### src/rtl/dalu_pkg.sv
// Shared opcode, state and width definitions for the 8-bit ALU execute controller.
package dalu_pkg;

  localparam int unsigned DALU_DATA_W = 8;
  localparam int unsigned OP_W        = 4;

  localparam logic [OP_W-1:0] OP_OR   = 4'd1;
  localparam logic [OP_W-1:0] OP_AND  = 4'd2;
  localparam logic [OP_W-1:0] OP_XOR  = 4'd3;
  localparam logic [OP_W-1:0] OP_NOT  = 4'd4;
  localparam logic [OP_W-1:0] OP_ADD  = 4'd5;
  localparam logic [OP_W-1:0] OP_SHL  = 4'd6;
  localparam logic [OP_W-1:0] OP_PASS = 4'd7;

  typedef enum logic [1:0] {
    IDLE = 2'd0,
    EXEC = 2'd1,
    WB   = 2'd2
  } state_e;

  // Opcodes outside 1..7 retire without touching architectural state.
  function automatic logic is_legal_op(input logic [OP_W-1:0] op);
    case (op)
      OP_OR, OP_AND, OP_XOR, OP_NOT, OP_ADD, OP_SHL, OP_PASS: is_legal_op = 1'b1;
      default:                                               is_legal_op = 1'b0;
    endcase
  endfunction

endpackage

### src/rtl/dalu_regfile.sv
// General register file: two operand read ports, one debug read port, one synchronous write port.
module dalu_regfile
  import dalu_pkg::*;
#(
  parameter int unsigned DATA_W = DALU_DATA_W,
  parameter int unsigned NREGS  = 4,
  parameter int unsigned IDX_W  = 2
) (
  input  logic              clk,
  input  logic              rst_n,
  input  logic              we_i,
  input  logic [IDX_W-1:0]  wa_i,
  input  logic [DATA_W-1:0] wd_i,
  input  logic [IDX_W-1:0]  ra_a_i,
  output logic [DATA_W-1:0] rd_a_o,
  input  logic [IDX_W-1:0]  ra_b_i,
  output logic [DATA_W-1:0] rd_b_o,
  input  logic [IDX_W-1:0]  dbg_addr_i,
  output logic [DATA_W-1:0] dbg_data_o
);

  logic [DATA_W-1:0] mem_q [NREGS];

  always_ff @(posedge clk or negedge rst_n) begin
    if (!rst_n) begin
      for (int unsigned i = 0; i < NREGS; i++) begin
        mem_q[i] <= '0;
      end
    end else if (we_i) begin
      mem_q[wa_i] <= wd_i;
    end
  end

  assign rd_a_o     = mem_q[ra_a_i];
  assign rd_b_o     = mem_q[ra_b_i];
  assign dbg_data_o = mem_q[dbg_addr_i];

endmodule

### src/rtl/dalu_exec_ctrl.sv
// Execute-stage controller: sequences IDLE -> EXEC -> WB around an external 8-bit ALU.
// Define DALU_EXEC_CTRL_BYPASS_EN to accept in WB with a writeback-to-operand bypass.
module dalu_exec_ctrl
  import dalu_pkg::*;
#(
  parameter int unsigned DATA_W = DALU_DATA_W,
  parameter int unsigned NREGS  = 4,
  parameter int unsigned IDX_W  = 2
) (
  input  logic              clk,
  input  logic              rst_n,
  input  logic              instr_valid,
  output logic              instr_ready,
  input  logic [OP_W-1:0]   instr_op,
  input  logic [IDX_W-1:0]  instr_rd,
  input  logic [IDX_W-1:0]  instr_ra,
  input  logic [IDX_W-1:0]  instr_rb,
  input  logic              instr_use_imm,
  input  logic [DATA_W-1:0] instr_imm,
  output logic [DATA_W-1:0] alu_a,
  output logic [DATA_W-1:0] alu_b,
  output logic [OP_W-1:0]   alu_op,
  input  logic [DATA_W-1:0] alu_out,
  input  logic              alu_zero,
  output logic              done,
  output logic              illegal_op,
  output logic              zero_flag,
  input  logic [IDX_W-1:0]  dbg_addr,
  output logic [DATA_W-1:0] dbg_data
);

  state_e            state_q, state_d;
  logic [OP_W-1:0]   op_q, op_d;
  logic [IDX_W-1:0]  rd_q, rd_d;
  logic [DATA_W-1:0] res_q, res_d;
  logic              res_zero_q, res_zero_d;
  logic              ready_q, ready_d;
  logic              done_q, done_d;
  logic              illegal_q, illegal_d;
  logic              zero_q, zero_d;
  logic [DATA_W-1:0] alu_a_q, alu_a_d;
  logic [DATA_W-1:0] alu_b_q, alu_b_d;
  logic [OP_W-1:0]   alu_op_q, alu_op_d;

  logic              accept_c;
  logic              wb_legal_c;
  logic [DATA_W-1:0] rf_a_c, rf_b_c;
  logic [DATA_W-1:0] src_a_c, src_b_c;

  dalu_regfile #(
    .DATA_W (DATA_W),
    .NREGS  (NREGS),
    .IDX_W  (IDX_W)
  ) u_regfile (
    .clk        (clk),
    .rst_n      (rst_n),
    .we_i       (wb_legal_c),
    .wa_i       (rd_q),
    .wd_i       (res_q),
    .ra_a_i     (instr_ra),
    .rd_a_o     (rf_a_c),
    .ra_b_i     (instr_rb),
    .rd_b_o     (rf_b_c),
    .dbg_addr_i (dbg_addr),
    .dbg_data_o (dbg_data)
  );

  assign accept_c   = instr_valid && ready_q;
  assign wb_legal_c = (state_q == WB) && is_legal_op(op_q);

  // Operands are captured at acceptance; the regfile cannot change before EXEC
  // except through the WB write happening on that same edge.
`ifdef DALU_EXEC_CTRL_BYPASS_EN
  assign src_a_c = (wb_legal_c && (instr_ra == rd_q)) ? res_q : rf_a_c;
  assign src_b_c = (wb_legal_c && (instr_rb == rd_q)) ? res_q : rf_b_c;
`else
  assign src_a_c = rf_a_c;
  assign src_b_c = rf_b_c;
`endif

  always_ff @(posedge clk or negedge rst_n) begin
    if (!rst_n) begin
      state_q    <= IDLE;
      op_q       <= '0;
      rd_q       <= '0;
      res_q      <= '0;
      res_zero_q <= 1'b0;
      ready_q    <= 1'b0;
      done_q     <= 1'b0;
      illegal_q  <= 1'b0;
      zero_q     <= 1'b0;
      alu_a_q    <= '0;
      alu_b_q    <= '0;
      alu_op_q   <= '0;
    end else begin
      state_q    <= state_d;
      op_q       <= op_d;
      rd_q       <= rd_d;
      res_q      <= res_d;
      res_zero_q <= res_zero_d;
      ready_q    <= ready_d;
      done_q     <= done_d;
      illegal_q  <= illegal_d;
      zero_q     <= zero_d;
      alu_a_q    <= alu_a_d;
      alu_b_q    <= alu_b_d;
      alu_op_q   <= alu_op_d;
    end
  end

  always_comb begin
    state_d    = state_q;
    op_d       = op_q;
    rd_d       = rd_q;
    res_d      = res_q;
    res_zero_d = res_zero_q;
    zero_d     = zero_q;
    alu_a_d    = alu_a_q;
    alu_b_d    = alu_b_q;

    case (state_q)
      IDLE: begin
        if (accept_c) state_d = EXEC;
      end
      EXEC: begin
        state_d    = WB;
        res_d      = alu_out;
        res_zero_d = alu_zero;
      end
      WB: begin
        state_d = IDLE;
        if (wb_legal_c) zero_d = res_zero_q;
`ifdef DALU_EXEC_CTRL_BYPASS_EN
        if (accept_c) state_d = EXEC;
`endif
      end
      default: state_d = IDLE;
    endcase

    if (accept_c) begin
      op_d    = instr_op;
      rd_d    = instr_rd;
      alu_a_d = src_a_c;
      alu_b_d = instr_use_imm ? instr_imm : src_b_c;
    end

    // Registered outputs are computed from the upcoming state so they align with it.
    alu_op_d  = (state_d == EXEC) ? op_d : '0;
    done_d    = (state_d == WB);
    illegal_d = (state_d == WB) && !is_legal_op(op_d);
    ready_d   = (state_d == IDLE);
`ifdef DALU_EXEC_CTRL_BYPASS_EN
    if (state_d == WB) ready_d = 1'b1;
`endif
  end

  assign instr_ready = ready_q;
  assign done        = done_q;
  assign illegal_op  = illegal_q;
  assign zero_flag   = zero_q;
  assign alu_a       = alu_a_q;
  assign alu_b       = alu_b_q;
  assign alu_op      = alu_op_q;

endmodule
### config.mk
export PLATFORM = ihp-sg13g2
export DESIGN_NAME = dalu_exec_ctrl
export DESIGN_NICKNAME = d
export VERILOG_FILES = /design/src/rtl/dalu_pkg.sv /design/src/rtl/dalu_regfile.sv /design/src/rtl/dalu_exec_ctrl.sv
export SDC_FILE = /design/constraint.sdc
export NUM_CORES = 1
export LEC_CHECK = 0
export BUFFER_PORTS_ARGS = -buffer_cell sg13g2_buf_2
export CORE_ASPECT_RATIO = 1.5
export CORE_MARGIN = 20
export CORE_UTILIZATION = 50
export CTS_CLUSTER_SIZE = 4
export DETAILED_ROUTE_END_ITERATION = 8
export MAX_ROUTING_LAYER = Metal4
export PLACE_DENSITY_LB_ADDON = 0.2
export REMOVE_ABC_BUFFERS = 1
export SLEW_MARGIN = 25
export SYNTH_ARGS = -nofsm -noshare
export SYNTH_HDL_FRONTEND = slang
export SYNTH_SLANG_ARGS = --single-unit
### constraint.sdc
create_clock -name clk -period 3.1 [get_ports clk]
set_clock_uncertainty 0.1 [all_clocks]
set_input_delay 0.465 -clock clk [delete_from_list [all_inputs] [get_ports clk]]
set_output_delay 0.465 -clock clk [all_outputs]
set_load 0.005 [all_outputs]
==> summary.txt, run 1 <==
Outcome
  – Run status: finished with violations
  – Failing checks: max-fanout violations

Clocking
  – Maximum clock insertion buffer count: 2
  – CTS tree: done
  – Clock Sinks: 72
  – Hold buffers post-CTS: 0
  – Clock root buffer: buf_4
  – H-tree Lvls: 4
  – Cts bufs inserted: 17
  – Post_cts resized: 0
  – Worst skew pair latency: 0.33 ns
  – CTS clk-pin slew, worst paths: 0.03 ns
  – Setup bufs post-CTS: 0

Floorplan
  – Die width: 130 um
  – Starting Density: 0.513
  – Well Taps: 0
  – Full die area: 0.0228 mm^2
  – IO Pins: 65
  – Core area: 0.0119 mm^2
  – Row count: 35
  – Die height: 175 um

Logic synthesis
  – Post-Syn Area per Cell: 27.6 um^2
  – Synth area leader: dfrbpq_1
  – Simple-gate share of the synthesized area: 0.0438
  – Compound-Gate Fraction of Synth Area: 0.0327
  – Syn Inst Count: 221
  – Yosys cell types: 21
  – Synth top area share: 0.579
  – Main combinational cell family by area after synthesis: multiplexers
  – FF+latch count, synth: 72
  – Yosys synthesis warning count: 1
  – Leading post-synthesis cells by cell area: dfrbpq_1 (58%), mux4_1 (15%), mux2_1 (15%)
  – Sequential share of the synthesized area: 0.579
  – Synthesized cell area: 0.00609 mm^2
  – Mux share of post-synthesis cell area: 0.316
  – XOR/XNOR Fraction of Synth Area: 0

Global route
  – Initial antenna violation count: 0
  – Gr usage total: 0.0963
  – Vias in the first global route: 2297
  – First-pass GRT wire length: 16.6 mm
  – GRT overflow: 0
  – Largest net degree at the start of global routing: 17

Cells and area
  – Diodes inserted: 0
  – Final cell count without fillers: 316
  – Share of cells above drive strength 1: 0.288
  – Design area: 0.00714 mm^2
  – Area of the multi-input gates: 0.00239 mm^2
  – Area growth syn-to-layout: 17.2%
  – Nets: 343
  – Fillers: 575
  – Register area: 0.00353 mm^2

Route
  – Antenna Nets Post-Route: 0
  – Post-route DRC: 0
  – Vias per Instance: 6.52
  – Routed len/inst: 34.1 um
  – DRT iter0 DRCs: 65
  – Metal3 wire len: 4.87 mm
  – DR vias: 2061
  – Drt total wl: 10.8 mm
  – Metal4 WL: 48 um
  – Drt pass-1 iters: 4
  – Metal2 Routed Length: 5.86 mm

Placed design
  – Final GP Congestion: 0.698
  – Placed cell count: 291
  – Dpl ws: 1.47 ns
  – Port bufs: 64
  – Hpwl dp: 7.97 mm
  – Cell Area, Placed: 0.00670 mm^2

Power and ir drop
  – Pleak: 348 nW
  – Psw: 0.000705 W
  – Clk pwr share: 0.190
  – Gate power share: 0.209
  – Pint: 0.00267 W
  – Maximum vdd drop: 3.05 mV
  – Switching part of the total: 0.209
  – Power Density: 472 mW/mm^2
  – Seq pwr share: 0.601

Worst setup path
  – CP Buf/Inv Count: 2
  – Top delay family on crit path: buffers and inverters
  – Critical path's largest stage delay: 0.29 ns
  – FF-to-FF Start: done$_DFF_PN0_
  – Worst Setup End Kind: primary output
  – Critical Path, Cell by Cell: buf_2 -> mux4_1 -> buf_2
  – CP Depth: 3
  – CP Capture Point: dbg_data[5]
  – CP Class: primary input to primary output
  – Req. time, crit path: 2.53 ns
  – Reg-to-reg setup timing slack: 1.63 ns
  – Critical Path Start: dbg_addr[0]
  – RR Endpoint: u_regfile.mem_q[25]$_DFFE_PN0P_
  – Crit-path most repeated cell: buf_2
  – Critical path's slowest cell: mux4_1
  – WP data arrival: 1.05 ns
  – Crit Path Max Fanout: 8
  – CP startpoint kind: primary input
  – Reg2reg path depth: 4

STA
  – WHS: 0.191 ns
  – RSZ-0062 raised after global routing: false
  – Fin crit share: 0.521
  – Final Hold Fails: 0
  – Fin crit period: 1.61 ns
  – Worst Tran Pin Value: 0.482 ns
  – Pins Over Slew Limit: 0
  – Final setup viols: 0
  – Slew headroom: 0.808
  – Final WS setup: 1.49 ns
  – Setup_tns: 0 ns
  – Max-fanout violation count: 1
  – Achievable Freq: 0.620 GHz

Hold path
  – Hold Path Depth: 2
  – Hold WC Path Type: primary input to register
  – Hold_sp: instr_op[3]

Job
  – Max Cap Viol: 0
==> cell usage after synthesis, drive strengths merged <==
cell type	instances
a21o	1
a21oi	10
a22oi	8
and2	6
buf	12
dfrbpq	72
inv	13
mux2	55
mux4	24
nand2	1
nand2b	8
nor2b	1
nor3	6
o21ai	1
or3	2
or4	1
==> layout make-up <==
| cell class | count | share of cell area |
|---|---|---|
| Inverter | 13 | 0.0107 |
| Multi-Input combinational cell | 124 | 0.335 |
| Sequential cell | 72 | 0.494 |
| Clock buffer | 17 | 0.0549 |
| Timing Repair Buffer | 82 | 0.0996 |
| Clock inverter | 8 | 0.00610 |
==> through the flow <==
step                power, W   util
floorplan            0.00243      -
global placement     0.00274  0.564
detailed placement   0.00275  0.564
CTS                  0.00340  0.601
global route         0.00353  0.601
finish               0.00337  0.601
==> worst min path at each step <==
stage / endpoint / slack (ns)
after floorplan: instr_ready$_DFF_PN0_ / 0.18
after global placement: alu_b[4]$_DFFE_PN0P_ / 0.18
after detailed placement: alu_b[5]$_DFFE_PN0P_ / 0.19
after CTS: alu_op[3]$_DFF_PN0_ / 0.18
after global routing: alu_op[3]$_DFF_PN0_ / 0.16
final: alu_op[3]$_DFF_PN0_ / 0.19
==> power by group through the flow <==
stage	Sequential, W	Combinational [W]	Clock [W]
floorplan	0.00197	0.000463	0
global placement	0.00203	0.000704	0
detailed placement	0.00204	0.000714	0
CTS	0.00203	0.000719	0.000653
global route	0.00207	0.000773	0.000691
finish	0.00203	0.000703	0.000641
==> flip-flops by register name, summed over array words and instances (netlist names) <==
name / flops
res_zero_q: 1
alu_b: 8
op_q: 4
instr_ready: 1
zero_flag: 1
res_q: 8
done: 1
alu_a: 8
state_q: 1
rd_q: 2
u_regfile.mem_q: 32
alu_op: 4
illegal_op: 1
==> placed cells by master (no fill, tap or decap), types with 8 or more instances in the layout <==
cell type / count
mux4_1: 24
inv_1: 20
buf_2: 64
a22oi_1: 8
buf_8: 16
a21oi_1: 10
mux2_1: 50
buf_1: 18
nand2b_1: 8
dfrbpq_1: 72
==> logic make-up (layout without fill, tap and decap cells) <==
group,count (synthesis),in the layout
compound gates,20,20
buf+inv,25,120
simple gates,25,25
mux,79,79
flops,72,72
==> layer usage <==
metal	vias up	GRT usage	part of all wire
Metal3	12	0.109	0.45
Metal5	-	-	0
Metal2	953	0.175	0.54
Metal1	1096	-	-
Metal4	0	0	0.0045
Note: power is estimated with default switching activity, not from simulation.
==> run 2, diff against run 1 <==
clock period = 1.5 ns   (was 3.1 ns; I/O delays follow)
==> run 2 against run 1 <==
The run still ends with max-fanout violations unresolved. Critical path depth is 2 higher. First-iteration DRC count is 42% higher. Count of clock-buffer cells in the layout stayed put. Design area is 5.6% higher. Global-route usage is 0.27 points higher. Critical path type is now register to register. Largest cell class unchanged.
==> summary.txt, run 2 (same netlist as run 1, synthesis figures left out) <==
Clocking
  – CTS tree: done
  – Post_cts resized: 0
  – Clock root buffer: buf_4
  – CTS clk-pin slew, worst paths: 0.03 ns
  – Maximum clock insertion buffer count: 2
  – H-tree Lvls: 4
  – Clock Sinks: 72
  – Setup bufs post-CTS: 0
  – Worst skew pair latency: 0.34 ns
  – Cts bufs inserted: 17

Floorplan
  – Full die area: 0.0228 mm^2
  – IO Pins: 65
  – Die height: 175 um
  – Starting Density: 0.513
  – Well Taps: 0
  – Row count: 35
  – Die width: 130 um
  – Core area: 0.0119 mm^2

Route
  – Routed len/inst: 32.8 um
  – Post-route DRC: 0
  – Metal3 wire len: 4.92 mm
  – Antenna Nets Post-Route: 0
  – Metal2 Routed Length: 6.22 mm
  – DR vias: 2181
  – Metal4 WL: 113 um
  – DRT iter0 DRCs: 92
  – Drt pass-1 iters: 4
  – Vias per Instance: 6.36
  – Drt total wl: 11.2 mm

Worst setup path
  – WP data arrival: 1.37 ns
  – Top delay family on crit path: simple AND/OR/NAND/NOR gates
  – Crit Path Max Fanout: 8
  – Critical path's slowest cell: or4_1
  – Critical path's largest stage delay: 0.29 ns
  – Worst Setup End Kind: register
  – CP Buf/Inv Count: 2
  – Reg2reg path depth: 5
  – FF-to-FF Start: done$_DFF_PN0_
  – Reg-to-reg setup timing slack: 0.24 ns
  – CP startpoint kind: register
  – Critical Path Start: done$_DFF_PN0_
  – Req. time, crit path: 1.62 ns
  – CP Class: register to register
  – Critical Path, Cell by Cell: inv_4 -> or4_1 -> nor3_2 -> buf_2 -> mux2_2
  – RR Endpoint: u_regfile.mem_q[24]$_DFFE_PN0P_

STA
  – Final Hold Fails: 0
  – Fin crit share: 0.837
  – Max-fanout violation count: 1
  – Setup_tns: 0 ns
  – Pins Over Slew Limit: 0
  – Slew headroom: 0.890
  – Final setup viols: 0
  – Achievable Freq: 0.796 GHz
  – Fin crit period: 1.26 ns
  – Final WS setup: 0.244 ns
  – Worst Tran Pin Value: 0.276 ns
  – RSZ-0062 raised after global routing: false

Placed design
  – Placed cell count: 297
  – Dpl ws: 0.248 ns
  – Final GP Congestion: 0.688
  – Hpwl dp: 8.04 mm
  – Port bufs: 64

Cells and area
  – Fin util: 0.635
  – Area of the multi-input gates: 0.00239 mm^2
  – Largest Register: u_regfile.mem_q
  – Nets: 370
  – Area growth syn-to-layout: 23.8%
  – Register area: 0.00353 mm^2
  – Fillers: 534
  – Final cell count without fillers: 343
  – Max reg flops: 32
  – Share of cells above drive strength 1: 0.289
  – Most frequent cells in the layout: dfrbpq_1 (72), buf_2 (72), mux2_1 (50)
  – Diodes inserted: 0

Power and ir drop
  – Pleak: 334 nW
  – Total power: 0.00704 W
  – Maximum vdd drop: 3.51 mV
  – Power Density: 934 mW/mm^2

Global route
  – GRT overflow: 0
  – Largest net degree at the start of global routing: 17
  – Gr usage total: 0.0989
  – First-pass GRT wire length: 17.1 mm
  – Vias in the first global route: 2391
  – Initial antenna violation count: 0

Hold path
  – Hold WC Path Type: primary input to register
  – Hold_sp: instr_imm[7]
  – Hold Path Depth: 3
  – Hold EP: alu_b[7]$_DFFE_PN0P_

Outcome
  – Run status: finished with violations
  – Failing checks: max-fanout violations

Job
  – Max Cap Viol: 0
## run 2: changes by cell type in the layout (fill, tap and decap cells not counted), sizes merged
| cell | before | now |
|---|---|---|
| buf | 99 | 105 |
| dlygate4sd3 | 0 | 21 |
## run 2: worst reg2reg max path: stages (launching register included)
cell and delay [ns]:
dfrbpq_1 0.23, inv_4 0.04, or4_1 0.29, nor3_2 0.09
buf_2 0.18, mux2_2 0.21
## run 2: worst max-delay path by stage
| stage | end | depth (start not counted) |
|---|---|---|
| floorplan | u_regfile.mem_q[24]$_DFFE_PN0P_ | 4 |
| global placement | u_regfile.mem_q[27]$_DFFE_PN0P_ | 5 |
| detailed placement | u_regfile.mem_q[25]$_DFFE_PN0P_ | 5 |
| CTS | u_regfile.mem_q[24]$_DFFE_PN0P_ | 5 |
| global route | u_regfile.mem_q[13]$_DFFE_PN0P_ | 5 |
| finish | u_regfile.mem_q[24]$_DFFE_PN0P_ | 5 |
## run 2: power breakdown
group	internal (W)	switching, W	total, W
logic	0.000989	0.000522	0.00151
clock network	0.000820	0.000517	0.00134
registers	0.00374	0.000454	0.00419
## run 2: layer usage
| layer | vias to the layer above | share of wire | track usage |
|---|---|---|---|
| Metal5 | - | 0 | - |
| Metal4 | 0 | 0.010 | 0 |
| Metal3 | 11 | 0.44 | 0.107 |
| Metal2 | 1020 | 0.55 | 0.187 |
| Metal1 | 1150 | - | - |
## run 2: stage by stage
step	hold slack, ns	cell area (um^2)
detailed placement	0.189	6760
global placement	0.184	6760
floorplan	0.178	5990
global route	0.00276	7540
CTS	0.00204	7490
finish	0.00853	7540
## run 2: what timing repair did
item	in CTS	in global routing
hold buffers	18	3
endpoints found under the setup margin	0	0
endpoints found under the hold margin	20	5
## run 2: area by class of cell
class                      instances  area share
timing repair buffer             109       0.148
multi-input combinational        124       0.317
clock inverter                     8     0.00578
sequential                        72       0.468
clock buffer                      17      0.0520
inverter                          13      0.0101
==> run 3, diff against run 2 <==
clock period = 1 ns   (was 1.5 ns; I/O delays follow)
==> run 3 against run 2 <==
The run ends with max-fanout violations, negative setup slack unresolved. Clock power grew 49%. Final cell count rose by 15%. Maximum frequency is 10% higher. Total power is 59% higher. Combinational power rose by 95%. Utilization grew 6.9 points. Worst hold slack improved by 0.11 ns. Global-route usage up 0.80 points. Largest power group unchanged. Highest routed layer unchanged.
==> summary.txt, run 3 (same netlist as run 1, synthesis figures left out) <==
Clocking
  – Maximum clock insertion buffer count: 2
  – H-tree Lvls: 4
  – Worst skew pair latency: 0.33 ns
  – Clock root buffer: buf_4
  – Cts bufs inserted: 17
  – CTS tree: done
  – Clock Sinks: 72
  – CTS clk-pin slew, worst paths: 0.03 ns

Hold path
  – Hold EP: alu_b[0]$_DFFE_PN0P_
  – Hold Path Depth: 4
  – Hold WC Path Type: primary input to register
  – Hold_sp: instr_rb[1]

Worst setup path
  – WP data arrival: 1.25 ns
  – RR Endpoint: u_regfile.mem_q[9]$_DFFE_PN0P_
  – Reg2reg path depth: 5
  – Worst Setup End Kind: register
  – CP startpoint kind: register
  – Reg-to-reg setup timing slack: -0.14 ns
  – Critical path's slowest cell: or4_1
  – CP Class: register to register
  – CP Buf/Inv Count: 2
  – Critical Path, Cell by Cell: inv_4 -> or4_1 -> nor3_2 -> buf_8 -> mux2_1
  – Critical path's largest stage delay: 0.27 ns
  – Req. time, crit path: 1.11 ns
  – Crit Path Max Fanout: 8
  – Top delay family on crit path: simple AND/OR/NAND/NOR gates
  – Critical Path Start: done$_DFF_PN0_
  – FF-to-FF Start: done$_DFF_PN0_

Route
  – Drt total wl: 12.3 mm
  – Drt pass-1 iters: 4
  – Post-route DRC: 0
  – DRT iter0 DRCs: 118
  – Routed len/inst: 31.0 um
  – DR vias: 2399
  – Antenna Nets Post-Route: 0
  – Vias per Instance: 6.06

Placed design
  – Port bufs: 64
  – Dpl ws: -0.152 ns
  – Final GP Congestion: 0.681
  – Hpwl dp: 8.12 mm
  – Cell Area, Placed: 0.00719 mm^2
  – Placed cell count: 314

Cells and area
  – Design area: 0.00836 mm^2
  – Largest Register: u_regfile.mem_q
  – Nets: 423
  – Most frequent cells in the layout: buf_2 (67), mux2_1 (50), buf_1 (50)
  – Area growth syn-to-layout: 37.3%
  – Share of cells above drive strength 1: 0.381
  – Commonest non-fill, non-tap cell in the layout: buf_2
  – Max reg flops: 32
  – Fillers: 486
  – Final cell count without fillers: 396
  – Diodes inserted: 0

STA
  – Fin crit period: 1.14 ns
  – Fin crit share: 1.14
  – Final Hold Fails: 0
  – Max-fanout violation count: 1
  – Final setup viols: 40
  – Worst Tran Pin Value: 0.190 ns
  – RSZ-0062 raised after global routing: true
  – Achievable Freq: 0.877 GHz
  – Pins Over Slew Limit: 0
  – Slew headroom: 0.924
  – Final WS setup: -0.141 ns

Power and ir drop
  – Pleak: 300 nW
  – Power Density: 1340 mW/mm^2
  – Maximum vdd drop: 13.5 mV
  – Total power: 0.0112 W

Global route
  – First-pass GRT wire length: 18.5 mm
  – Vias in the first global route: 2625
  – Most Crowded Layer GR: Metal2
  – Global Route Metal3 Usage: 0.113
  – Gr usage total: 0.107
  – Largest net degree at the start of global routing: 17
  – GRT overflow: 0
  – Initial antenna violation count: 0
  – Metal2 usage: 0.205
  – Metal4 Use GR: 0.000209

Floorplan
  – Die width: 130 um
  – Starting Density: 0.513
  – Well Taps: 0
  – Die height: 175 um
  – Core area: 0.0119 mm^2
  – Full die area: 0.0228 mm^2
  – IO Pins: 65
  – Row count: 35

Outcome
  – Failing checks: max-fanout violations, negative setup slack
  – Run status: finished with violations

Job
  – Max Cap Viol: 0
[run 3: cell count changes in the layout (fill, tap and decap cells not counted), moves of 2 or more]
cell           delta
dlygate4sd3_1     +5
buf_1            +34
buf_2             -5
buf_4             +3
buf_8            +14
dfrbpq_2         +35
dfrbpq_1         -35
buf_16            +2
[run 3: cell type report]
type	instances	area [um^2]	share of cell area
clock buffers	17	392	0.0469
flip-flops and latches	72	3590	0.430
repair buffers	162	1860	0.222
clock inverters	8	43.5	0.00521
multi-input cells	124	2400	0.287
inverters	13	76.2	0.00912
[run 3: worst max path at each step]
stage / to / slack (ns) / depth (start not counted)
finish: u_regfile.mem_q[9]$_DFFE_PN0P_ / -0.14 / 5
global route: u_regfile.mem_q[9]$_DFFE_PN0P_ / -0.19 / 5
CTS: u_regfile.mem_q[24]$_DFFE_PN0P_ / -0.13 / 5
detailed placement: u_regfile.mem_q[24]$_DFFE_PN0P_ / -0.15 / 5
global placement: u_regfile.mem_q[25]$_DFFE_PN0P_ / -0.14 / 5
floorplan: u_regfile.mem_q[24]$_DFFE_PN0P_ / -0.25 / 4
[run 3: timing repair]
item,in CTS,in global routing
setup buffers,28,4
resized for setup,32,8
gates cloned,0,0
endpoints found under the setup margin,46,57
hold buffers,24,2
pin swaps,1,1
endpoints found under the hold margin,27,7
[run 3: layer usage]
layer,wire length (um),vias up,share of wire
Metal5,0,-,0
Metal4,150,0,0.012
Metal3,5210,27,0.42
Metal2,6910,1114,0.56
Metal1,-,1258,-
[run 3: through the flow]
step | TNS [ns] | util | hold slack [ns]
final | -4.22 | 0.704 | 0.121
after global routing | -6.18 | 0.704 | 0.0965
after CTS | -4.19 | 0.697 | 0.0104
after detailed placement | -4.41 | 0.606 | 0.187
after global placement | -3.92 | 0.606 | 0.183
after floorplan | -7.83 | - | 0.137
[run 3: power breakdown]
| part | switching [W] | internal (W) |
|---|---|---|
| clock network | 0.000774 | 0.00123 |
| logic | 0.00112 | 0.00183 |
| registers | 0.000523 | 0.00571 |
| total | 0.00242 | 0.00877 |
[run 3: tightest hold or removal path, cell delays in order]
cell and delay [ns]:
buf_2 0.13, mux4_1 0.14, nand2b_1 0.04, a22oi_1 0.05
